$ cat src/rtl/vjtag_mem_bridge.sv
// vjtag_mem_bridge: decodes the 2-bit virtual JTAG IR into BYPASS/ADDR/WRITE/READ
// and drives a synchronous pixel memory port, all in the tck domain.
module vjtag_mem_bridge #(
  parameter int ADDR_W = 16,
  parameter int DATA_W = 8
) (
  input  logic              tck,
  input  logic              rst_n,
  input  logic              tdi,
  output logic              tdo,
  input  logic [1:0]        ir_in,
  output logic [1:0]        ir_out,
  input  logic              virtual_state_cdr,
  input  logic              virtual_state_sdr,
  input  logic              virtual_state_udr,
  input  logic              virtual_state_uir,
  output logic [ADDR_W-1:0] mem_addr,
  output logic [DATA_W-1:0] mem_wdata,
  output logic              mem_we,
  output logic              mem_re,
  input  logic [DATA_W-1:0] mem_rdata
);
  typedef enum logic [1:0] {BYP = 2'b00, ADR = 2'b01, WR = 2'b10, RD = 2'b11} ir_t;
  ir_t               r_ir;
  logic [ADDR_W-1:0] r_addr, r_addr_sr;
  logic [DATA_W-1:0] r_data_sr, r_rd_buf, r_wdata;
  logic              r_byp, r_we, r_re, r_re_d, r_ovf, r_rd_valid;
  assign tdo       = (r_ir == BYP) ? r_byp : (r_ir == ADR) ? r_addr_sr[0] : r_data_sr[0];
  assign ir_out    = {r_ovf, r_rd_valid};
  assign mem_addr  = r_addr;
  assign mem_wdata = r_wdata;
  assign mem_we    = r_we;
  assign mem_re    = r_re;
  always_ff @(posedge tck or negedge rst_n) begin
    if (!rst_n) begin
      r_ir       <= BYP;
      r_addr     <= '0;
      r_addr_sr  <= '0;
      r_data_sr  <= '0;
      r_byp      <= 1'b0;
      r_rd_buf   <= '0;
      r_wdata    <= '0;
      r_we       <= 1'b0;
      r_re       <= 1'b0;
      r_re_d     <= 1'b0;
      r_ovf      <= 1'b0;
      r_rd_valid <= 1'b0;
    end else begin
      r_we   <= 1'b0;
      r_re   <= 1'b0;
      r_re_d <= r_re;
      if (virtual_state_uir) r_ir <= ir_t'(ir_in);
      if (r_re_d) begin
        r_rd_buf   <= mem_rdata;
        r_rd_valid <= 1'b1;
      end
      // post-write increment; a udr below overrides it
      if (r_we) begin
        r_addr <= r_addr + ADDR_W'(1);
        if (&r_addr) r_ovf <= 1'b1;
      end
      if (virtual_state_udr) begin
        case (r_ir)
          ADR: begin
            r_addr     <= r_addr_sr;
            r_ovf      <= 1'b0;
            r_rd_valid <= 1'b0;
            r_re       <= 1'b1;
          end
          WR: begin
            r_wdata <= r_data_sr;
            r_we    <= 1'b1;
          end
          RD: begin
            r_addr     <= r_addr + ADDR_W'(1);
            r_re       <= 1'b1;
            r_rd_valid <= 1'b0;
          end
          default: ;
        endcase
      end else if (virtual_state_sdr) begin
        case (r_ir)
          BYP:     r_byp     <= tdi;
          ADR:     r_addr_sr <= {tdi, r_addr_sr[ADDR_W-1:1]};
          default: r_data_sr <= {tdi, r_data_sr[DATA_W-1:1]};
        endcase
      end else if (virtual_state_cdr) begin
        case (r_ir)
          ADR:     r_addr_sr <= r_addr;
          WR:      r_data_sr <= '0;
          RD:      r_data_sr <= r_rd_buf;
          default: ;
        endcase
      end
    end
  end
endmodule

$ cat config.mk
export PLATFORM = ihp-sg13g2
export DESIGN_NAME = vjtag_mem_bridge
export DESIGN_NICKNAME = d
export VERILOG_FILES = /design/src/rtl/vjtag_mem_bridge.sv
export SDC_FILE = /design/constraint.sdc
export NUM_CORES = 1
export LEC_CHECK = 0
export CAP_MARGIN = 20
export CELL_PAD_IN_SITES_DETAIL_PLACEMENT = 2
export CELL_PAD_IN_SITES_GLOBAL_PLACEMENT = 2
export CORE_MARGIN = 20
export CORE_UTILIZATION = 45
export CTS_CLUSTER_DIAMETER = 50
export DETAILED_ROUTE_END_ITERATION = 16
export DONT_BUFFER_PORTS = 1
export PLACE_DENSITY_LB_ADDON = 0.1
export SLEW_MARGIN = 10
export SYNTH_ARGS = -nofsm -noshare
export SYNTH_HDL_FRONTEND = slang
export SYNTH_SLANG_ARGS = --single-unit
$ cat constraint.sdc
create_clock -name tck -period 2.1 [get_ports tck]
set_input_delay 0.42 -clock tck [delete_from_list [all_inputs] [get_ports tck]]
set_output_delay 0.42 -clock tck [all_outputs]
set_load 0.02 [all_outputs]
==> results of run 1 <==
==> power by group through the flow <==
stage / clock network (mW) / registers (mW) / logic (mW)
6_report: 0.903 / 2.44 / 0.506
5_1_grt: 0.969 / 2.49 / 0.579
4_1_cts: 0.922 / 2.45 / 0.510
3_5_place_dp: 0 / 2.46 / 0.501
3_3_place_gp: 0 / 2.46 / 0.474
2_1_floorplan: 0 / 2.38 / 0.395
==> final cells by class <==
cell class / count / share of cell area, %
clock buffer: 17 / 6.51
inverter: 17 / 1.54
multi-input combinational: 227 / 37.9
sequential: 64 / 52.1
timing repair buffer: 16 / 1.99
==> synth_stat cells <==
cell type / n / area share (%)
a21o_1: 4 / 0.89
a21oi_1: 36 / 5.7
a22oi_1: 20 / 3.8
and2_1: 8 / 1.3
and3_1: 5 / 1.1
and4_1: 3 / 0.76
buf_1: 14 / 1.8
buf_2: 9 / 1.4
buf_4: 1 / 0.25
dfrbpq_1: 64 / 55
inv_1: 17 / 1.6
mux2_1: 18 / 5.7
nand2_1: 31 / 3.9
nand3_1: 16 / 2.5
nand3b_1: 3 / 0.67
nand4_1: 8 / 1.5
nor2_1: 28 / 3.6
nor2b_1: 5 / 0.80
nor3_2: 2 / 0.57
nor4_1: 1 / 0.19
nor4_2: 1 / 0.38
o21ai_1: 33 / 5.2
or3_1: 1 / 0.22
or4_1: 4 / 1.0
==> stage by stage <==
stage / utilization [%] / setup WS [ps] / cells / power [mW]
after floorplan: - / 923 / 332 / 2.77
after global placement: 45.7 / 670 / 324 / 2.93
after detailed placement: 45.7 / 606 / 324 / 2.96
after CTS: 48.9 / 564 / 341 / 3.88
after global routing: 48.9 / 430 / 341 / 4.03
final: 48.9 / 544 / 341 / 3.85
==> cell families after synthesis <==
kind of cell	share of synthesized area (%)
AO/OA/AOI/OAI	15.7
buffers and inverters	5.09
AND/OR/NAND/NOR	18.6
flip-flops	55.0
multiplexers	5.72
==> sequential cells by signal (all words and copies together) (netlist names) <==
register,count
r_byp,1
r_re_d,1
r_rd_valid,1
mem_we,1
mem_wdata,8
r_addr_sr,16
r_data_sr,8
r_ir,2
r_rd_buf,8
mem_addr,16
mem_re,1
r_ovf,1
==> worst paths after layout <==
kind                                           end                   from  cells after the start  slack (ps)
min reg2reg                       r_re_d$_DFF_PN0_       mem_re$_DFF_PN0_                      0         270
max reg2reg                 mem_addr[15]$_DFF_PN0_  mem_addr[0]$_DFF_PN0_                      4         540
min                            r_ir[1]$_DFFE_PN0P_      virtual_state_uir                      1         160
max in group asynchronous   mem_addr[12]$_DFF_PN0_                  rst_n                      0        1860
min in group asynchronous  r_rd_buf[5]$_DFFE_PN0P_                  rst_n                      0         190
max                         mem_addr[15]$_DFF_PN0_  mem_addr[0]$_DFF_PN0_                      4         540
==> metal layers <==
layer,wire [um],track usage [%],vias to the layer above,share of wire [%]
Metal1,-,-,1244,-
Metal2,6640,18.9,1182,55
Metal3,5230,11.1,26,44
Metal4,123,0.0391,2,1.0
Metal5,7,0,-,0.058
==> critical path: stages (launching register included) <==
cell      delay (ps)
dfrbpq_1         320
nand4_1          450
nor4_2           340
nand4_1          230
nand4_1           90
==> impl_results.md, run 1 <==
- Num CTS Buffers: 17
- Hpwl dp: 8430 um
- N_taps: 0
- Filler cells: 774
- Tightest Pin Transition: 440 ps
- Clock Root Buffer: buf_4
- Seq/Total Area, Yosys: 55.0%
- Max Root-Sink Buffers: 2
- Mapped cell area: 5710 um^2
- CTS resizes: 0
- Most common cell after layout, fill and taps aside: dfrbpq_1
- Avg Inst Size Synth: 17.2 um^2
- Initial antenna violation count: 0
- Final hold slack: 163 ps
- Number of distinct library cells after synthesis: 24
- GRT Overall Usage: 7.27%
- Final worst path period need: 1560 ps
- Logic pwr share: 13.1%
- Finished Cell Area: 6020 um^2
- I/O pin count: 46
- DRT Pass-1 Iters: 4
- Mapped Nets: 349
- RSZ-0062 raised after global routing: false
- # setup viols final: 0
- Final nets: 360
- Leakage: 414 nW
- Worst skew pair latency: 330 ps
- Startpoint class of the critical path: register
- First-pass GRT wire length: 19000 um
- Die X: 153 um
- Sw Pwr: 0.941 mW
- Largest net degree at the start of global routing: 65
- Core area: 12300 um^2
- Final hold vios: 0
- Endpoint type of the worst setup path: register
- HP Class: input pin to register
- Footprint of the multi-input gates: 2280 um^2
- Cell Area, Placed: 5630 um^2
- Reg area: 3140 um^2
- Vias/cell: 7.20
- Number of global-route vias before repair: 2658
- Critical Path RT: 2310 ps
- Critical path class: register to register
- Most frequent cells in the layout: dfrbpq_1, a21oi_1, o21ai_1
- Diodes inserted: 0
- Total Routed Length: 12000 um
- Power per Cell Area: 639 nW/um^2
- Routed len/inst: 35.2 um
- Clk network pwr share: 23.5%
- Critical Path Fanout Max: 8
- Clk sink count: 64
- H-tree depth reported by CTS: 4
- Violated checks: max-fanout violations
- Internal: 2.91 mW
- FP Rows: 29
- CTS tree: done
- Port bufs: 0
- Switching Fraction: 24.5%
- Count of pins over their slew limit: 0
- Post-route ant nets: 0
- Vias post-DR: 2454
- DRC: 0
- Total negative slack: 0 ps
- GP Congestion: 0.492
- Share of cells above drive strength 1: 6.45%
- Worst Path Arrival: 1770 ps
- Tcrit/Tclk final: 74.1%
- Starting Density: 46.3%
- Die area: 23300 um^2
- DR iter-0 viols: 68
- Warnings from Yosys: 1
- Peak Freq: 0.643 GHz
- Synthesis-to-layout area growth: 5.50%
- Post-CTS Setup Inserts: 0
- Die H: 153 um
- Max IR drop VDD: 5.50 mV
- Reg clk slew, reported paths: 30 ps
- Post-CTS Hold Fix Bufs: 0
- Sequential share of power: 63.4%
- Max-cap viol count: 0
- Gr ovfl total: 0
- Max-fanout violation count: 1
- Status: finished, violations left
- Clock skew: 11.8 ps
- Relative slew slack: 82.4%
- #FFs+latches synth: 64
- Mapped Cells: 332
Power figures use the tool's default switching activity.
==> run 2, diff against run 1 <==
--- a/config.mk
+++ b/config.mk
@@ -9,7 +9,7 @@
 export CELL_PAD_IN_SITES_DETAIL_PLACEMENT = 2
 export CELL_PAD_IN_SITES_GLOBAL_PLACEMENT = 2
 export CORE_MARGIN = 20
-export CORE_UTILIZATION = 45
+export CORE_UTILIZATION = 37
 export CTS_CLUSTER_DIAMETER = 50
 export DETAILED_ROUTE_END_ITERATION = 16
 export DONT_BUFFER_PORTS = 1
==> constraint.sdc (replaced) <==
create_clock -name tck -period 1.3 [get_ports tck]
set_input_delay 0.26 -clock tck [delete_from_list [all_inputs] [get_ports tck]]
set_output_delay 0.26 -clock tck [all_outputs]
set_load 0.02 [all_outputs]
==> run 2 against run 1 <==
  * The run still ends with max-fanout violations unresolved
  * Worst setup slack got worse by 420 ps
  * Final cell count increased by 7.0%
  * Wire length rose by 2.4%
  * Sequential cell count unchanged
  * First-iteration DRC count rose by 18%
  * Global-route usage decreased by 0.75 points
  * Critical path type is now register to output port
  * Largest cell class unchanged
  * Largest power group unchanged
==> impl_results.md, run 2 (same netlist as run 1, synthesis figures left out) <==
- Most common cell after layout, fill and taps aside: dfrbpq_1
- Worst Path Arrival: 920 ps
- Reg clk slew, reported paths: 30 ps
- Delay-heaviest family, CP: compound AO/OA/AOI/OAI gates
- RSZ-0062 raised after global routing: false
- Logic pwr share: 15.8%
- Vias post-DR: 2481
- Relative slew slack: 87.6%
- Max Root-Sink Buffers: 2
- Share of cells above drive strength 1: 7.40%
- Clock skew: 7.11 ps
- DRT Pass-1 Iters: 4
- HP Class: input pin to asynchronous set/reset pin
- Worst skew pair latency: 330 ps
- Synthesis-to-layout area growth: 9.19%
- Max-fanout violation count: 1
- Clock Root Buffer: buf_4
- Routed len/inst: 33.7 um
- Cell Area, Placed: 5790 um^2
- Critical Path Fanout Max: 7
- First-pass GRT wire length: 19200 um
- Critical path class: register to output port
- Power per Cell Area: 1010 nW/um^2
- Leakage: 569 nW
- GP Congestion: 0.499
- GRT Overall Usage: 6.52%
- DR iter-0 viols: 80
- N_taps: 0
- Die area: 27000 um^2
- Metal3 Usage GRT: 11.1%
- Fin cells: 365
- Number of global-route vias before repair: 2735
- Total Routed Length: 12300 um
- Starting Density: 38.1%
- Finished Cell Area: 6230 um^2
- Tightest Pin Transition: 312 ps
- Violated checks: max-fanout violations
- Switching Fraction: 24.4%
- Initial antenna violation count: 0
- Core area: 15000 um^2
- Final nets: 384
- Num CTS Buffers: 17
- Port bufs: 0
- Global routing's busiest layer: Metal2
- CP max stage delay: 220 ps
- Worst-path cell chain: inv_2 > a21oi_1 > o21ai_1
- Count of pins over their slew limit: 0
- Status: finished, violations left
- Sw Pwr: 1.53 mW
- Total negative slack: 0 ps
- Die H: 164 um
- Startpoint class of the critical path: register
- Routing usage on Metal4: 0%
- H-tree depth reported by CTS: 4
- Final worst path period need: 1180 ps
- Max-cap viol count: 0
- Die X: 164 um
- Hpwl dp: 9050 um
- Clk sink count: 64
- Largest net degree at the start of global routing: 65
- Tcrit/Tclk final: 90.7%
- CTS tree: done
- Critical Path RT: 1040 ps
- Post-CTS Setup Inserts: 0
- DRC: 0
- Vias/cell: 6.80
- I/O pin count: 46
- # setup viols final: 0
- Internal: 4.74 mW
- Peak Freq: 0.848 GHz
- Grt Metal2 use: 15.5%
- Sequential share of power: 60.7%
- # placed instances: 345
- Worst path bufs/invs: 1
- Most frequent cells in the layout: dfrbpq_1, a21oi_1, o21ai_1
- Diodes inserted: 0
- Clk network pwr share: 23.5%
- FP Rows: 32
- Critical path's slowest cell: dfrbpq_2
- Endpoint type of the worst setup path: output port
- Final hold vios: 0
- Max IR drop VDD: 7.28 mV
- Post-route ant nets: 0
- Gr ovfl total: 0
run 2: cell count changes in the layout (fill, tap and decap cells not counted):
cell | before | now
buf_1 | 14 | 32
buf_2 | 2 | 5
dlygate4sd3_1 | 0 | 3
dfrbpq_1 | 64 | 63
dfrbpq_2 | 0 | 1
inv_1 | 17 | 16
inv_2 | 0 | 1
run 2: per-layer routing:
metal	up-vias	routed length (um)
Metal5	-	0
Metal4	0	54
Metal2	1173	6320
Metal1	1292	-
Metal3	16	5910
run 2: final timing paths:
path / startpoint / end / slack [ps] / depth (start not counted)
worst max-delay path: r_ir[0]$_DFFE_PN0P_ / tdo / 120 / 3
worst min-delay path: rst_n / r_rd_buf[5]$_DFFE_PN0P_ / 40 / 0
worst max register to register: mem_addr[1]$_DFF_PN0_ / mem_addr[15]$_DFF_PN0_ / 150 / 5
worst min register to register: mem_re$_DFF_PN0_ / r_re_d$_DFF_PN0_ / 280 / 0
max in group asynchronous: rst_n / mem_wdata[3]$_DFFE_PN0P_ / 1220 / 0
min in group tck: ir_in[0] / r_ir[0]$_DFFE_PN0P_ / 40 / 2
run 2: cell type report:
type                       instances  area (um^2)
clock buffer                      17          392
sequential                        64         3140
inverter                          17         94.3
fill                             985         8750
timing repair buffer              40          327
multi-input combinational        227         2280
run 2: worst register-to-register path, stage delays in order, from the launching register on:
cell      delay (ps)
dfrbpq_1         190
nand4_1          120
buf_1            160
nor4_2           270
a21o_1           180
nand4_1          100
run 2: timing repair:
| action | in CTS | in global routing |
|---|---|---|
| pin swaps | 1 | 1 |
| endpoints found under the setup margin | 1 | 1 |
| endpoints found under the hold margin | 2 | 1 |
| gates resized for setup | 1 | 1 |
| hold buffers | 1 | 2 |
run 2: power groups by stage:
| stage | clock network (mW) | logic, mW | registers, mW |
|---|---|---|---|
| 6_report | 1.47 | 0.993 | 3.80 |
| 5_1_grt | 1.60 | 1.15 | 3.87 |
| 4_1_cts | 1.51 | 1.01 | 3.82 |
| 3_5_place_dp | 0 | 1.00 | 3.85 |
| 3_3_place_gp | 0 | 0.983 | 3.83 |
| 2_1_floorplan | 0 | 0.638 | 3.84 |
run 2: per-stage QoR:
| step | total power, mW | utilization (%) | setup slack (ps) | hold WS (ps) |
|---|---|---|---|---|
| detailed placement | 4.85 | 38.6 | 118 | 268 |
| floorplan | 4.48 | - | 205 | 251 |
| finish | 6.27 | 41.6 | 121 | 35.8 |
| global placement | 4.82 | 38.6 | 146 | 269 |
| CTS | 6.35 | 41.4 | 22.4 | 15.7 |
| global route | 6.62 | 41.6 | 34.2 | 14.1 |
==> run 3, diff against run 2 <==
--- a/config.mk
+++ b/config.mk
@@ -14,6 +14,7 @@
 export DETAILED_ROUTE_END_ITERATION = 16
 export DONT_BUFFER_PORTS = 1
 export PLACE_DENSITY_LB_ADDON = 0.1
+export REMOVE_ABC_BUFFERS = 1
 export SLEW_MARGIN = 10
 export SYNTH_ARGS = -nofsm -noshare
 export SYNTH_HDL_FRONTEND = slang
==> run 3 against run 2 <==
  * Global-route usage is 0.12 points higher
  * Clock-buffer cell count stayed put
  * Largest power group unchanged
  * First-iteration DRC count is 38% higher
  * Clock skew is 1.2 ps lower
  * Non-clock buffer count stayed put
  * The flow still finishes with violations (max-fanout violations)
  * Sequential cell count stayed put
  * Sequential share of layout area hardly changed
  * Clock power hardly changed
  * Fmax is 1.1% lower
  * Critical path depth stayed put
  * Die area stayed put
  * Core utilization hardly changed
==> impl_results.md, run 3 (same netlist as run 1, synthesis figures left out) <==
- DR iter-0 viols: 110
- Count of pins over their slew limit: 0
- Reg2reg path depth: 5
- Die X: 164 um
- Critical Path Fanout Max: 3
- Max-cap viol count: 0
- Layout Utilization: 41.6%
- Critical Path RT: 1040 ps
- CTS tree: done
- RSZ-0062 raised after global routing: false
- Peak Freq: 0.839 GHz
- Total Routed Length: 12600 um
- # placed instances: 346
- Initial antenna violation count: 0
- Final worst path period need: 1190 ps
- Hpwl dp: 8970 um
- Critical path class: register to output port
- Clk network pwr share: 23.3%
- Routed len/inst: 34.6 um
- Clk sink count: 64
- Final hold vios: 0
- Relative slew slack: 83.7%
- Share of cells above drive strength 1: 7.95%
- Max Root-Sink Buffers: 2
- Clock skew: 5.90 ps
- Violated checks: max-fanout violations
- Internal: 4.74 mW
- First-pass GRT wire length: 19700 um
- Fin cells: 365
- Final worst setup slack: 108 ps
- Status: finished, violations left
- Most common cell after layout, fill and taps aside: dfrbpq_1
- Total power: 6.31 mW
- Diodes inserted: 0
- Total negative slack: 0 ps
- Max IR drop VDD: 21.0 mV
- Post-route ant nets: 0
- Clock Root Buffer: buf_4
- Gr ovfl total: 0
- Largest net degree at the start of global routing: 65
- Die H: 164 um
- Synthesis-to-layout area growth: 9.13%
- Vias/cell: 7.01
- I/O pin count: 46
- Starting Density: 38.1%
- Logic pwr share: 16.4%
- Filler cells: 989
- DRT Pass-1 Iters: 4
- Tcrit/Tclk final: 91.7%
- Sw Pwr: 1.56 mW
- Endpoint type of the worst setup path: output port
- H-tree depth reported by CTS: 4
- FP Rows: 32
- Num CTS Buffers: 17
- Switching Fraction: 24.8%
- Most frequent cells in the layout: dfrbpq_1, a21oi_1, o21ai_1
- # setup viols final: 0
- GRT Overall Usage: 6.64%
- Startpoint class of the critical path: register
- Port bufs: 0
- Power per Cell Area: 1010 nW/um^2
- Core area: 15000 um^2
- Worst skew pair latency: 330 ps
- Tightest Pin Transition: 410 ps
- Sequential share of power: 60.3%
- Worst Path Arrival: 930 ps
- Final nets: 384
- Placement Setup Slack: 49.8 ps
- Leakage: 568 nW
- Vias post-DR: 2558
- DRC: 0
- Number of global-route vias before repair: 2778
- Reg clk slew, reported paths: 30 ps
- HP Class: input pin to asynchronous set/reset pin
- Die area: 27000 um^2
- Max-fanout violation count: 1
- GP Congestion: 0.482
- N_taps: 0
-- run 3: cell count changes in the layout (fill, tap and decap cells not counted) --
cell           previous run  this run
buf_4                     1         3
dlygate4sd3_1             3         1
-- run 3: routing by layer --
metal   wire [um]  track usage [%]
Metal5          0                0
Metal4         70                0
Metal3       5560             10.1
Metal2       7020             17.2
-- run 3: final cells by class --
cell class                 instances  area (um^2)  share of cell area, %
clock buffer                      17          392                   6.29
inverter                          17         94.3                   1.52
multi-input combinational        227         2280                   36.6
sequential                        64         3140                   50.4
timing repair buffer              40          323                   5.19
-- run 3: power by group through the flow --
stage / logic (mW) / clock network (mW) / registers [mW]
CTS: 1.05 / 1.50 / 3.82
floorplan: 0.575 / 0 / 3.86
global route: 1.16 / 1.59 / 3.88
global placement: 1.02 / 0 / 3.83
finish: 1.04 / 1.47 / 3.80
detailed placement: 1.04 / 0 / 3.84
-- run 3: repair_timing --
item                                   4_1_cts  5_1_grt
setup buffers                                0        1
pin swaps                                    1        2
cloned                                       0        0
hold buffers                                 1        0
setup endpoints to repair                    1        2
gates resized for setup                      1        1
endpoints found under the hold margin        2        0
-- run 3: path summary, 6_finish.rpt --
kind / start / slack [ps] / to
setup / recovery: r_addr_sr[0]$_DFFE_PN0P_ / 110 / tdo
hold / removal: rst_n / 30 / r_addr_sr[10]$_DFFE_PN0P_
setup reg to reg: mem_addr[0]$_DFF_PN0_ / 120 / mem_addr[15]$_DFF_PN0_
hold reg to reg: mem_re$_DFF_PN0_ / 280 / r_re_d$_DFF_PN0_
max in group asynchronous: rst_n / 1210 / r_addr_sr[15]$_DFFE_PN0P_
min in group tck: virtual_state_uir / 30 / r_ir[1]$_DFFE_PN0P_
-- run 3: worst max-delay path, stage by stage (launching register included) --
cell      delay (ps)
dfrbpq_1         220
and2_1           110
a21oi_1           40
o21ai_1          240
-- run 3: metrics by stage --
stage          area, um^2  hold WS, ps
4_1_cts              6220         10.5
3_5_place_dp         5810          279
2_1_floorplan        5510          251
3_3_place_gp         5810          278
6_report             6230         27.8
5_1_grt              6230         8.74
